[src/rtl/decode_queue_if.sv]
// Fetch-side and decode-side handshake bundle for decode_queue.
// The slave modport is the queue's view; master is the view of whatever drives it.
interface decode_queue_if #(
  parameter int PTR_W = 2
);
  // fetch side
  logic             fetch_valid_i;
  logic [31:0]      fetch_instr_i;
  logic [31:0]      fetch_pc_i;
  logic             fetch_ready_o;
  // decode side
  logic             dec_ready_i;
  logic             dec_valid_o;
  logic [31:0]      dec_pc_o;
  logic [4:0]       rs_dec_o;
  logic [4:0]       rt_dec_o;
  logic [4:0]       rd_dec_o;
  logic [4:0]       shamt_dec_o;
  logic [5:0]       op_dec_o;
  logic [5:0]       funct_dec_o;
  logic [25:0]      target_dec_o;
  logic [31:0]      sign_imm_dec_o;
  logic             is_r_type_dec_o;
  logic             is_i_type_dec_o;
  logic             is_j_type_dec_o;
  logic             use_link_reg_dec_o;
  logic [4:0]       wr_reg_dec_o;
  logic [PTR_W:0]   count_o;

  modport slave (
    input  fetch_valid_i, fetch_instr_i, fetch_pc_i, dec_ready_i,
    output fetch_ready_o, dec_valid_o, dec_pc_o, rs_dec_o, rt_dec_o, rd_dec_o,
           shamt_dec_o, op_dec_o, funct_dec_o, target_dec_o, sign_imm_dec_o,
           is_r_type_dec_o, is_i_type_dec_o, is_j_type_dec_o,
           use_link_reg_dec_o, wr_reg_dec_o, count_o
  );

  modport master (
    output fetch_valid_i, fetch_instr_i, fetch_pc_i, dec_ready_i,
    input  fetch_ready_o, dec_valid_o, dec_pc_o, rs_dec_o, rt_dec_o, rd_dec_o,
           shamt_dec_o, op_dec_o, funct_dec_o, target_dec_o, sign_imm_dec_o,
           is_r_type_dec_o, is_i_type_dec_o, is_j_type_dec_o,
           use_link_reg_dec_o, wr_reg_dec_o, count_o
  );
endinterface

[src/rtl/decode_queue.sv]
// Buffered MIPS decoder: a DEPTH-entry instruction/PC FIFO feeding one
// registered decode stage. An empty queue lets a fetch bypass straight into
// the output stage, giving one-cycle latency and one instruction per cycle.
module decode_queue #(
  parameter int DEPTH = 4,
  parameter int PTR_W = 2
) (
  input  logic           clk,
  input  logic           rst_n,
  input  logic           flush_i,
  decode_queue_if.slave  bus
);

  localparam logic [PTR_W-1:0] PTR_ONE   = {{(PTR_W-1){1'b0}}, 1'b1};
  localparam logic [PTR_W:0]   CNT_ONE   = {{PTR_W{1'b0}}, 1'b1};
  localparam logic [PTR_W:0]   CNT_DEPTH = (PTR_W+1)'(DEPTH);

  // FIFO state
  logic [31:0]      r_instr_mem [DEPTH];
  logic [31:0]      r_pc_mem    [DEPTH];
  logic [PTR_W-1:0] r_wr_ptr;
  logic [PTR_W-1:0] r_rd_ptr;
  logic [PTR_W:0]   r_count;

  // output stage
  logic             r_dec_valid;
  logic [31:0]      r_dec_pc;
  logic [31:0]      r_dec_instr;
  logic [31:0]      r_sign_imm;
  logic             r_is_r;
  logic             r_is_i;
  logic             r_is_j;
  logic             r_link;
  logic [4:0]       r_wr_reg;

  // handshake / selection
  logic             w_fetch_ready;
  logic             w_accept;
  logic             w_from_fifo;
  logic             w_load;
  logic             w_pop;
  logic             w_write;
  logic [31:0]      w_sel_instr;
  logic [31:0]      w_sel_pc;

  // decode of the selected instruction
  logic [5:0]       w_op;
  logic [4:0]       w_rt;
  logic [4:0]       w_rd;
  logic [5:0]       w_funct;
  logic [15:0]      w_imm;
  logic [31:0]      w_sign_imm;
  logic             w_is_r;
  logic             w_is_i;
  logic             w_is_j;
  logic             w_link;
  logic [4:0]       w_wr_reg;

  // Handshake and source selection; a full queue refuses fetch regardless of a same-cycle pop.
  always_comb begin
    w_fetch_ready = (r_count < CNT_DEPTH);
    w_accept      = bus.fetch_valid_i && w_fetch_ready && !flush_i;
    w_from_fifo   = (r_count != {(PTR_W+1){1'b0}});
    w_load        = (!r_dec_valid || bus.dec_ready_i) && (w_from_fifo || w_accept);
    w_pop         = w_load && w_from_fifo;
    // a bypassed fetch goes straight to the output stage and skips the FIFO
    w_write       = w_accept && !(w_load && !w_from_fifo);
    if (w_from_fifo) begin
      w_sel_instr = r_instr_mem[r_rd_ptr];
      w_sel_pc    = r_pc_mem[r_rd_ptr];
    end else begin
      w_sel_instr = bus.fetch_instr_i;
      w_sel_pc    = bus.fetch_pc_i;
    end
  end

  // Decode the selected instruction: format class, extension, link and destination.
  always_comb begin
    w_op     = w_sel_instr[31:26];
    w_rt     = w_sel_instr[20:16];
    w_rd     = w_sel_instr[15:11];
    w_funct  = w_sel_instr[5:0];
    w_imm    = w_sel_instr[15:0];
    w_is_r   = (w_op == 6'h00);
    w_is_j   = (w_op == 6'h02) || (w_op == 6'h03);
    w_is_i   = !w_is_r && !w_is_j;
    // logical immediates (andi/ori/xori) zero-extend, everything else sign-extends
    if ((w_op == 6'h0C) || (w_op == 6'h0D) || (w_op == 6'h0E)) begin
      w_sign_imm = {16'h0000, w_imm};
    end else begin
      w_sign_imm = {{16{w_imm[15]}}, w_imm};
    end
    // bltzal/bgezal, jal, jalr
    w_link = ((w_op == 6'h01) && ((w_rt == 5'h10) || (w_rt == 5'h11))) ||
             (w_op == 6'h03) ||
             ((w_op == 6'h00) && (w_funct == 6'h09));
    if (w_is_r) begin
      w_wr_reg = w_rd;
    end else if ((w_op == 6'h03) || ((w_op == 6'h01) && w_link)) begin
      w_wr_reg = 5'd31;
    end else begin
      w_wr_reg = w_rt;
    end
  end

  // FIFO storage, pointers and occupancy; reset and flush both empty the queue.
  always_ff @(posedge clk) begin
    if (!rst_n || flush_i) begin
      r_wr_ptr <= {PTR_W{1'b0}};
      r_rd_ptr <= {PTR_W{1'b0}};
      r_count  <= {(PTR_W+1){1'b0}};
    end else begin
      if (w_write) begin
        r_instr_mem[r_wr_ptr] <= bus.fetch_instr_i;
        r_pc_mem[r_wr_ptr]    <= bus.fetch_pc_i;
        r_wr_ptr              <= r_wr_ptr + PTR_ONE;
      end
      if (w_pop) begin
        r_rd_ptr <= r_rd_ptr + PTR_ONE;
      end
      case ({w_write, w_pop})
        2'b10:   r_count <= r_count + CNT_ONE;
        2'b01:   r_count <= r_count - CNT_ONE;
        default: r_count <= r_count;
      endcase
    end
  end

  // Output stage: load when free or being consumed, drain when consumed with nothing new.
  always_ff @(posedge clk) begin
    if (!rst_n) begin
      r_dec_valid <= 1'b0;
      r_dec_pc    <= 32'h0000_0000;
      r_dec_instr <= 32'h0000_0000;
      r_sign_imm  <= 32'h0000_0000;
      r_is_r      <= 1'b0;
      r_is_i      <= 1'b0;
      r_is_j      <= 1'b0;
      r_link      <= 1'b0;
      r_wr_reg    <= 5'd0;
    end else if (flush_i) begin
      r_dec_valid <= 1'b0;
    end else if (w_load) begin
      r_dec_valid <= 1'b1;
      r_dec_pc    <= w_sel_pc;
      r_dec_instr <= w_sel_instr;
      r_sign_imm  <= w_sign_imm;
      r_is_r      <= w_is_r;
      r_is_i      <= w_is_i;
      r_is_j      <= w_is_j;
      r_link      <= w_link;
      r_wr_reg    <= w_wr_reg;
    end else if (bus.dec_ready_i) begin
      r_dec_valid <= 1'b0;
    end
  end

  assign bus.fetch_ready_o      = w_fetch_ready;
  assign bus.count_o            = r_count;
  assign bus.dec_valid_o        = r_dec_valid;
  assign bus.dec_pc_o           = r_dec_pc;
  assign bus.op_dec_o           = r_dec_instr[31:26];
  assign bus.rs_dec_o           = r_dec_instr[25:21];
  assign bus.rt_dec_o           = r_dec_instr[20:16];
  assign bus.rd_dec_o           = r_dec_instr[15:11];
  assign bus.shamt_dec_o        = r_dec_instr[10:6];
  assign bus.funct_dec_o        = r_dec_instr[5:0];
  assign bus.target_dec_o       = r_dec_instr[25:0];
  assign bus.sign_imm_dec_o     = r_sign_imm;
  assign bus.is_r_type_dec_o    = r_is_r;
  assign bus.is_i_type_dec_o    = r_is_i;
  assign bus.is_j_type_dec_o    = r_is_j;
  assign bus.use_link_reg_dec_o = r_link;
  assign bus.wr_reg_dec_o       = r_wr_reg;

endmodule

[src/flat_wrapper.sv]
// flat-port wrapper written by rule: the top's interface ports become plain ports
module decode_queue_flat 
#(
  parameter int DEPTH = 4,
  parameter int PTR_W = 2
)
  (clk, rst_n, flush_i, bus_fetch_valid_i, bus_fetch_instr_i, bus_fetch_pc_i, bus_dec_ready_i, bus_fetch_ready_o, bus_dec_valid_o, bus_dec_pc_o, bus_rs_dec_o, bus_rt_dec_o, bus_rd_dec_o, bus_shamt_dec_o, bus_op_dec_o, bus_funct_dec_o, bus_target_dec_o, bus_sign_imm_dec_o, bus_is_r_type_dec_o, bus_is_i_type_dec_o, bus_is_j_type_dec_o, bus_use_link_reg_dec_o, bus_wr_reg_dec_o, bus_count_o);
  decode_queue_if #(.PTR_W(PTR_W)) bus_i ();
  input  logic clk;
  input  logic rst_n;
  input  logic flush_i;
  input wire logic [$bits(bus_i.fetch_valid_i)-1:0] bus_fetch_valid_i;
  input wire logic [$bits(bus_i.fetch_instr_i)-1:0] bus_fetch_instr_i;
  input wire logic [$bits(bus_i.fetch_pc_i)-1:0] bus_fetch_pc_i;
  input wire logic [$bits(bus_i.dec_ready_i)-1:0] bus_dec_ready_i;
  output wire logic [$bits(bus_i.fetch_ready_o)-1:0] bus_fetch_ready_o;
  output wire logic [$bits(bus_i.dec_valid_o)-1:0] bus_dec_valid_o;
  output wire logic [$bits(bus_i.dec_pc_o)-1:0] bus_dec_pc_o;
  output wire logic [$bits(bus_i.rs_dec_o)-1:0] bus_rs_dec_o;
  output wire logic [$bits(bus_i.rt_dec_o)-1:0] bus_rt_dec_o;
  output wire logic [$bits(bus_i.rd_dec_o)-1:0] bus_rd_dec_o;
  output wire logic [$bits(bus_i.shamt_dec_o)-1:0] bus_shamt_dec_o;
  output wire logic [$bits(bus_i.op_dec_o)-1:0] bus_op_dec_o;
  output wire logic [$bits(bus_i.funct_dec_o)-1:0] bus_funct_dec_o;
  output wire logic [$bits(bus_i.target_dec_o)-1:0] bus_target_dec_o;
  output wire logic [$bits(bus_i.sign_imm_dec_o)-1:0] bus_sign_imm_dec_o;
  output wire logic [$bits(bus_i.is_r_type_dec_o)-1:0] bus_is_r_type_dec_o;
  output wire logic [$bits(bus_i.is_i_type_dec_o)-1:0] bus_is_i_type_dec_o;
  output wire logic [$bits(bus_i.is_j_type_dec_o)-1:0] bus_is_j_type_dec_o;
  output wire logic [$bits(bus_i.use_link_reg_dec_o)-1:0] bus_use_link_reg_dec_o;
  output wire logic [$bits(bus_i.wr_reg_dec_o)-1:0] bus_wr_reg_dec_o;
  output wire logic [$bits(bus_i.count_o)-1:0] bus_count_o;
  assign bus_i.fetch_valid_i = bus_fetch_valid_i;
  assign bus_i.fetch_instr_i = bus_fetch_instr_i;
  assign bus_i.fetch_pc_i = bus_fetch_pc_i;
  assign bus_i.dec_ready_i = bus_dec_ready_i;
  assign bus_fetch_ready_o = bus_i.fetch_ready_o;
  assign bus_dec_valid_o = bus_i.dec_valid_o;
  assign bus_dec_pc_o = bus_i.dec_pc_o;
  assign bus_rs_dec_o = bus_i.rs_dec_o;
  assign bus_rt_dec_o = bus_i.rt_dec_o;
  assign bus_rd_dec_o = bus_i.rd_dec_o;
  assign bus_shamt_dec_o = bus_i.shamt_dec_o;
  assign bus_op_dec_o = bus_i.op_dec_o;
  assign bus_funct_dec_o = bus_i.funct_dec_o;
  assign bus_target_dec_o = bus_i.target_dec_o;
  assign bus_sign_imm_dec_o = bus_i.sign_imm_dec_o;
  assign bus_is_r_type_dec_o = bus_i.is_r_type_dec_o;
  assign bus_is_i_type_dec_o = bus_i.is_i_type_dec_o;
  assign bus_is_j_type_dec_o = bus_i.is_j_type_dec_o;
  assign bus_use_link_reg_dec_o = bus_i.use_link_reg_dec_o;
  assign bus_wr_reg_dec_o = bus_i.wr_reg_dec_o;
  assign bus_count_o = bus_i.count_o;
  decode_queue #(.DEPTH(DEPTH), .PTR_W(PTR_W)) u_core (.clk(clk), .rst_n(rst_n), .flush_i(flush_i), .bus(bus_i));
endmodule
[config.mk]
export PLATFORM = ihp-sg13g2
export DESIGN_NAME = decode_queue_flat
export DESIGN_NICKNAME = d
export VERILOG_FILES = /design/src/rtl/decode_queue_if.sv /design/src/rtl/decode_queue.sv /design/src/flat_wrapper.sv
export SDC_FILE = /design/constraint.sdc
export NUM_CORES = 1
export LEC_CHECK = 0
export BUFFER_PORTS_ARGS = -buffer_cell sg13g2_buf_2
export CAP_MARGIN = 5
export CORE_ASPECT_RATIO = 1.4
export CORE_MARGIN = 25
export CORE_UTILIZATION = 40
export DETAILED_ROUTE_END_ITERATION = 12
export PLACE_DENSITY_LB_ADDON = 0.15
export SKIP_LAST_GASP = 1
export SYNTH_ARGS = -nofsm -noshare
export SYNTH_HDL_FRONTEND = slang
export SYNTH_SLANG_ARGS = --single-unit
[constraint.sdc]
create_clock -name clk -period 1.4 [get_ports clk]
set_input_delay 0.14 -clock clk [delete_from_list [all_inputs] [get_ports clk]]
set_output_delay 0.14 -clock clk [all_outputs]
set_load 0.02 [all_outputs]
==> impl_metrics.yaml, run 1 <==
run_status:
  status: "finished clean"
clock_tree:
  cts_sinks: 340
  clockBufferDepth: 3
  tritoncts: "built"
  h-tree-depth: 3
  cts_made_buffers: 52
  clk_pin_slew_ns: 0.03
  root_buffer: "buf_16"
  clk_latency_ns: 0.28
  cts_hold_buffers: 0
layout:
  syn_to_final_growth_pct: 26.4
  fillCellCount: 3933
  layout-drive-gt1-share: 0.203
  finalInstanceArea_sq_um: 37200
  diodes: 0
  nets: 1988
  final_cells: 1923
floorplanning:
  initial_core_util: 0.405
  dieArea_sq_um: 104000
  die_w_um: 279
  tap_cells: 0
  core_sq_um: 72500
  io_pins: 205
  die_y_um: 371
  rows: 84
route:
  drc_errors: 0
  first_iter_violations: 390
  routed_wl_um: 59100
  vias_per_cell: 5.53
  dr.pass1.iters: 4
  wl_per_cell_um: 30.7
  vias: 10600
  drtAntennaViolNets: 0
run:
  max_cap_violations: 0
logic_synthesis:
  avgSynthCellArea_sq_um: 22.9
  synth-seq-area-share: 0.566
  synth_cell_types: 34
  synth_top_area_cell: "dfrbpq_1"
  synthCells: 1282
  ys_top_cells_by_area: "dfrbpq_1 (57%), mux2_1 (16%), mux4_1 (8.3%)"
  netlist_area_sq_um: 29400
  synth_seq_cells: 340
  yosys.area.top_type_share: 0.566
  synth-warning-count: 1
  ys.flop_type: "dfrbpq_1"
power:
  seqPwrFrac: 0.577
  switching_share: 0.157
  power_density_nw_per_um2: 633
  combPwrFrac: 0.045
  power_frac_clock: 0.378
  finalPower_mw: 23.5
  p_leak_nw: 2460
  p_sw_mw: 3.69
  ir_worst_vdd_v: 0.0127
  internal_power_mw: 19.9
timing:
  tightest_slew_ns: 0.313
  finalHoldViolCount: 0
  skew_ns: 0.00734
  fin_crit_sh: 0.971
  max_freq_ghz: 0.735
  slew_headroom: 0.875
  layout_setup_ws_ns: 0.0403
  drv_fanout: 0
  finalSetupViolations: 0
  worst_hold_slack_ns: 0.0796
  min_period_ns: 1.36
  drv_slew: 0
place:
  place_inst: 1851
  io_buffers: 204
  hpwl_um: 45800
  place_area_sq_um: 34200
  gp_congestion: 0.582
  dp_slack_ns: -0.0645
global_routing:
  grt_max_degree: 9
  overflow: 0
  antenna_found_initial: 0
  first_global_vias: 12000
  grt_pass1_wl_um: 88700
  grt.total_usage: 0.0745
worst_setup_path:
  cp.arrival_ns: 1.49
  critical_path_class: "reg -> reg"
  worstSetupEndpointType: "register"
  required_ns: 1.53
  r2r_end: "u_core.bus.wr_reg_dec_o[4]$_SDFFE_PN0P_"
  reg2reg_setup_slack_ns: 0.04
  cp_cell_sequence: "buf_8 > buf_4 > nor3_1 > a21o_1 > a22oi_1 > a221oi_1 > o21ai_1 > buf_2 > a221oi_1"
  worst-path-buf-inv: 3
  path_common_cell: "a221oi_1"
  worstPathMaxFanout: 7
  r2r_cells: 9
  slowest_delay_ns: 0.19
  worst_setup_path_start_kind: "register"
  crit_family: "compound AO/OA/AOI/OAI gates"
  cp_slowest_cell: "dfrbpq_2"
min_path:
  min_to: "u_core.r_instr_mem[0][20]$_DFFE_PP_"
  min_from: "bus_fetch_instr_i[20]"
  hold-path-cell-count: 2
  hold_path.class: "in -> reg"
Yosys cell counts (15+ instances only):
| cell | instances |
|---|---|
| dfrbpq_1 | 340 |
| mux2_1 | 267 |
| a21oi_1 | 118 |
| nand2_1 | 107 |
| nor2_1 | 101 |
| buf_1 | 100 |
| mux4_1 | 64 |
| buf_2 | 26 |
| o21ai_1 | 25 |
| buf_4 | 21 |
| buf_8 | 15 |
| nor3_1 | 15 |
worst register-to-register path, stage by stage, from the launching register on:
cell and delay (ns):
dfrbpq_2 0.19, buf_8 0.10, buf_4 0.09, nor3_1 0.11, a21o_1 0.12, a22oi_1 0.09, a221oi_1 0.19, o21ai_1 0.08
buf_2 0.11, a221oi_1 0.14
worst max-delay path by stage:
stage	to	slack, ns	depth (start not counted)
final	u_core.bus.wr_reg_dec_o[4]$_SDFFE_PN0P_	0.04	9
after detailed placement	u_core.bus.dec_pc_o[17]$_SDFFE_PN0P_	-0.06	11
after CTS	u_core.r_instr_mem[2][0]$_DFFE_PP_	0.002	7
after global placement	u_core.r_instr_mem[1][18]$_DFFE_PP_	-0.02	9
after floorplan	u_core.bus.wr_reg_dec_o[0]$_SDFFE_PN0P_	0.07	8
after global routing	u_core.bus.wr_reg_dec_o[2]$_SDFFE_PN0P_	-0.02	9
metal layers:
layer	vias up	track usage	part of all wire	wire length, um
Metal4	0	0	0.0046	271
Metal3	63	0.132	0.49	28800
Metal2	4811	0.169	0.51	30100
Metal5	-	0	0	0
Metal1	5769	-	-	-
repair_timing:
| action | CTS | global route |
|---|---|---|
| setup buffers | 4 | 10 |
| resized for setup | 4 | 37 |
| pin swaps | 1 | 12 |
| setup endpoints to repair | 33 | 265 |
metrics by stage:
stage,TNS [ns],util
5_1_grt,-0.0550,0.513
3_3_place_gp,-0.246,0.472
4_1_cts,0,0.508
6_report,0,0.513
2_1_floorplan,0,-
3_5_place_dp,-1.05,0.472
cell type report:
class | count | area [sq um] | share of cell area
multi-input cells | 770 | 11100 | 0.300
clock buffers | 57 | 2590 | 0.0695
clock inverters | 1 | 10.9 | 0.000293
inverters | 9 | 52.6 | 0.00142
flip-flops and latches | 340 | 16700 | 0.448
repair buffers | 406 | 4270 | 0.115
tie cells | 340 | 2470 | 0.0664
power groups by stage:
| stage | Sequential [mW] | Clock, mW | Combinational (mW) |
|---|---|---|---|
| 2_1_floorplan | 13.7 | 0 | 0.590 |
| 3_3_place_gp | 13.7 | 0 | 1.05 |
| 3_5_place_dp | 13.7 | 0 | 1.06 |
| 4_1_cts | 13.6 | 9.02 | 1.06 |
| 5_1_grt | 13.6 | 9.34 | 1.19 |
| 6_report | 13.6 | 8.90 | 1.07 |
sequential cells by signal, indices dropped and copies added, names as in the netlist, named ones only:
register and flops:
u_core.r_pc_mem 128, u_core.bus.is_r_type_dec_o 1, u_core.r_wr_ptr 2, u_core.r_rd_ptr 2, u_core.bus.count_o 3, u_core.bus.is_i_type_dec_o 1
u_core.bus.dec_pc_o 32, u_core.bus.use_link_reg_dec_o 1, u_core.r_dec_instr 16, u_core.bus.is_j_type_dec_o 1, u_core.bus.dec_valid_o 1, u_core.bus.sign_imm_dec_o 17
u_core.r_instr_mem 128, u_core.bus.wr_reg_dec_o 5
cells in the final DEF (no fill, tap or decap), types with 5 or more instances in the layout:
| cell | instances |
|---|---|
| dfrbpq_1 | 339 |
| a21oi_1 | 116 |
| o21ai_1 | 25 |
| mux4_1 | 64 |
| nand2b_1 | 7 |
| a221oi_1 | 9 |
| buf_8 | 38 |
| inv_1 | 7 |
| nand2_1 | 107 |
| buf_2 | 249 |
| buf_1 | 93 |
| tiehi | 340 |
| nand3b_1 | 7 |
| or2_1 | 7 |
| mux2_1 | 267 |
| buf_16 | 59 |
| nor4_1 | 6 |
| nor2_1 | 101 |
| nor3_1 | 12 |
| buf_4 | 24 |
| and2_1 | 5 |
cells by family after synthesis:
group,count (synthesis),share of synthesized area
simple gates,275,0.0751
other cells,1,0.000247
xor+xnor,5,0.00247
mux,331,0.248
flops,340,0.566
buf+inv,171,0.0569
compound gates,159,0.0514
Power figures use the tool's default switching activity.
==> run 2, diff against run 1 <==
--- a/config.mk
+++ b/config.mk
@@ -7,6 +7,8 @@
 export LEC_CHECK = 0
 export BUFFER_PORTS_ARGS = -buffer_cell sg13g2_buf_2
 export CAP_MARGIN = 5
+export CELL_PAD_IN_SITES_DETAIL_PLACEMENT = 1
+export CELL_PAD_IN_SITES_GLOBAL_PLACEMENT = 1
 export CORE_ASPECT_RATIO = 1.4
 export CORE_MARGIN = 25
 export CORE_UTILIZATION = 40
==> impl_metrics.yaml, run 2 (same netlist as run 1, synthesis figures left out) <==
run_status:
  status: "finished clean"
route:
  first_iter_violations: 410
  dr.pass1.iters: 4
  vias_per_cell: 5.63
  vias: 10800
  drc_errors: 0
  drtAntennaViolNets: 0
  wl_per_cell_um: 32.3
  routed_wl_um: 61800
power:
  ir_worst_vdd_v: 0.00993
  power_frac_clock: 0.379
  internal_power_mw: 19.8
  p_leak_nw: 2310
  seqPwrFrac: 0.576
  combPwrFrac: 0.045
  switching_share: 0.158
  p_sw_mw: 3.72
  power_density_nw_per_um2: 634
worst_setup_path:
  crit_family: "simple AND/OR/NAND/NOR gates"
  cp.arrival_ns: 1.51
  critical_path_class: "reg -> reg"
  slowest_delay_ns: 0.26
  worst-path-buf-inv: 1
  path_common_cell: "a221oi_1"
  required_ns: 1.53
  worstSetupEndpointType: "register"
  worstPathMaxFanout: 7
  cp_slowest_cell: "or3_2"
  worst_setup_path_start_kind: "register"
  cp_cell_sequence: "or3_2 > or3_1 > or2_1 > a221oi_1 > o21ai_1 > buf_2 > a221oi_1"
layout:
  diodes: 0
  layout-drive-gt1-share: 0.203
  syn_to_final_growth_pct: 26.4
  final_cells: 1914
  nets: 1979
  layout_common_cells: "tiehi (340), dfrbpq_1 (336), mux2_1 (267)"
  mostFrequentLayoutCell: "tiehi"
place:
  place_inst: 1841
  io_buffers: 204
  hpwl_um: 47700
  dp_slack_ns: -0.114
  gp_congestion: 0.576
clock_tree:
  root_buffer: "buf_16"
  h-tree-depth: 3
  cts_made_buffers: 52
  clockBufferDepth: 3
  cts_hold_buffers: 0
  cts_sinks: 340
  tritoncts: "built"
  clk_pin_slew_ns: 0.03
  clk_latency_ns: 0.28
floorplanning:
  dieArea_sq_um: 104000
  io_pins: 205
  die_w_um: 279
  core_sq_um: 72500
  rows: 84
  die_y_um: 371
  tap_cells: 0
  initial_core_util: 0.405
timing:
  finalHoldViolCount: 0
  fin_crit_sh: 0.985
  layout_setup_ws_ns: 0.0208
  drv_fanout: 0
  min_period_ns: 1.38
  max_freq_ghz: 0.725
  skew_ns: 0.00586
  finalSetupViolations: 0
  tightest_slew_ns: 0.309
  drv_slew: 0
  slew_headroom: 0.877
  tns_ns: 0
  rsz0062_at_grt: "yes"
global_routing:
  grt_max_degree: 9
  overflow: 0
  grt_pass1_wl_um: 93100
  first_global_vias: 12300
  antenna_found_initial: 0
  grt.total_usage: 0.0779
run:
  max_cap_violations: 0
min_path:
  hold_path.class: "in -> reg"
[run 2: worst reg2reg max path: cells and delay by family (launching register included)]
kind	cells	stage delay, ns
flops	1	0.19
simple gates	3	0.56
compound gates	3	0.37
buf+inv	1	0.11
[run 2: power groups by stage]
stage	Clock [mW]	Sequential (mW)	Combinational, mW
final	8.92	13.6	1.07
after floorplan	0	13.7	0.590
after global routing	9.39	13.6	1.18
after CTS	9.06	13.6	1.06
after global placement	0	13.7	1.04
after detailed placement	0	13.7	1.05
[run 2: layout make-up]
type	count	area, sq um
tie cells	340	2470
repair buffers	397	4250
multi-input cells	770	11100
clock inverters	1	10.9
clock buffers	57	2590
fillers	4493	35400
flip-flops and latches	340	16700
inverters	9	54.4
[run 2: final timing paths]
path	start	endpoint	slack [ns]	depth (start not counted)
setup / recovery	u_core.bus.count_o[2]$_SDFFE_PP0P_	u_core.bus.wr_reg_dec_o[0]$_SDFFE_PN0P_	0.02	7
hold / removal	bus_fetch_instr_i[20]	u_core.r_instr_mem[1][20]$_DFFE_PP_	0.08	2
hold reg to reg	u_core.bus.dec_pc_o[17]$_SDFFE_PN0P_	u_core.bus.dec_pc_o[17]$_SDFFE_PN0P_	0.30	2
setup reg to reg	u_core.bus.count_o[2]$_SDFFE_PP0P_	u_core.bus.wr_reg_dec_o[0]$_SDFFE_PN0P_	0.02	7
[run 2: layer usage]
| metal | wire [um] | global-route usage | vias up |
|---|---|---|---|
| Metal1 | - | - | 5755 |
| Metal2 | 33000 | 0.188 | 4980 |
| Metal3 | 28600 | 0.129 | 50 |
| Metal4 | 204 | 0 | 0 |
| Metal5 | 0 | 0 | - |
[run 2: per-stage QoR]
step                      power, mW  cell area (sq um)   util  hold slack (ns)
after floorplan                14.3              31900      -            0.269
after global placement         14.7              34100  0.470            0.291
after detailed placement       14.7              34100  0.470            0.299
after CTS                      23.7              36800  0.507           0.0380
after global routing           24.2              37200  0.512           0.0425
final                          23.6              37200  0.512           0.0761
[run 2: repair_timing]
item / in CTS / in global routing
pin swaps: 5 / 13
setup endpoints to repair: 192 / 253
resized for setup: 14 / 45
setup buffers: 7 / 8
endpoints found under the hold margin: 0 / 0
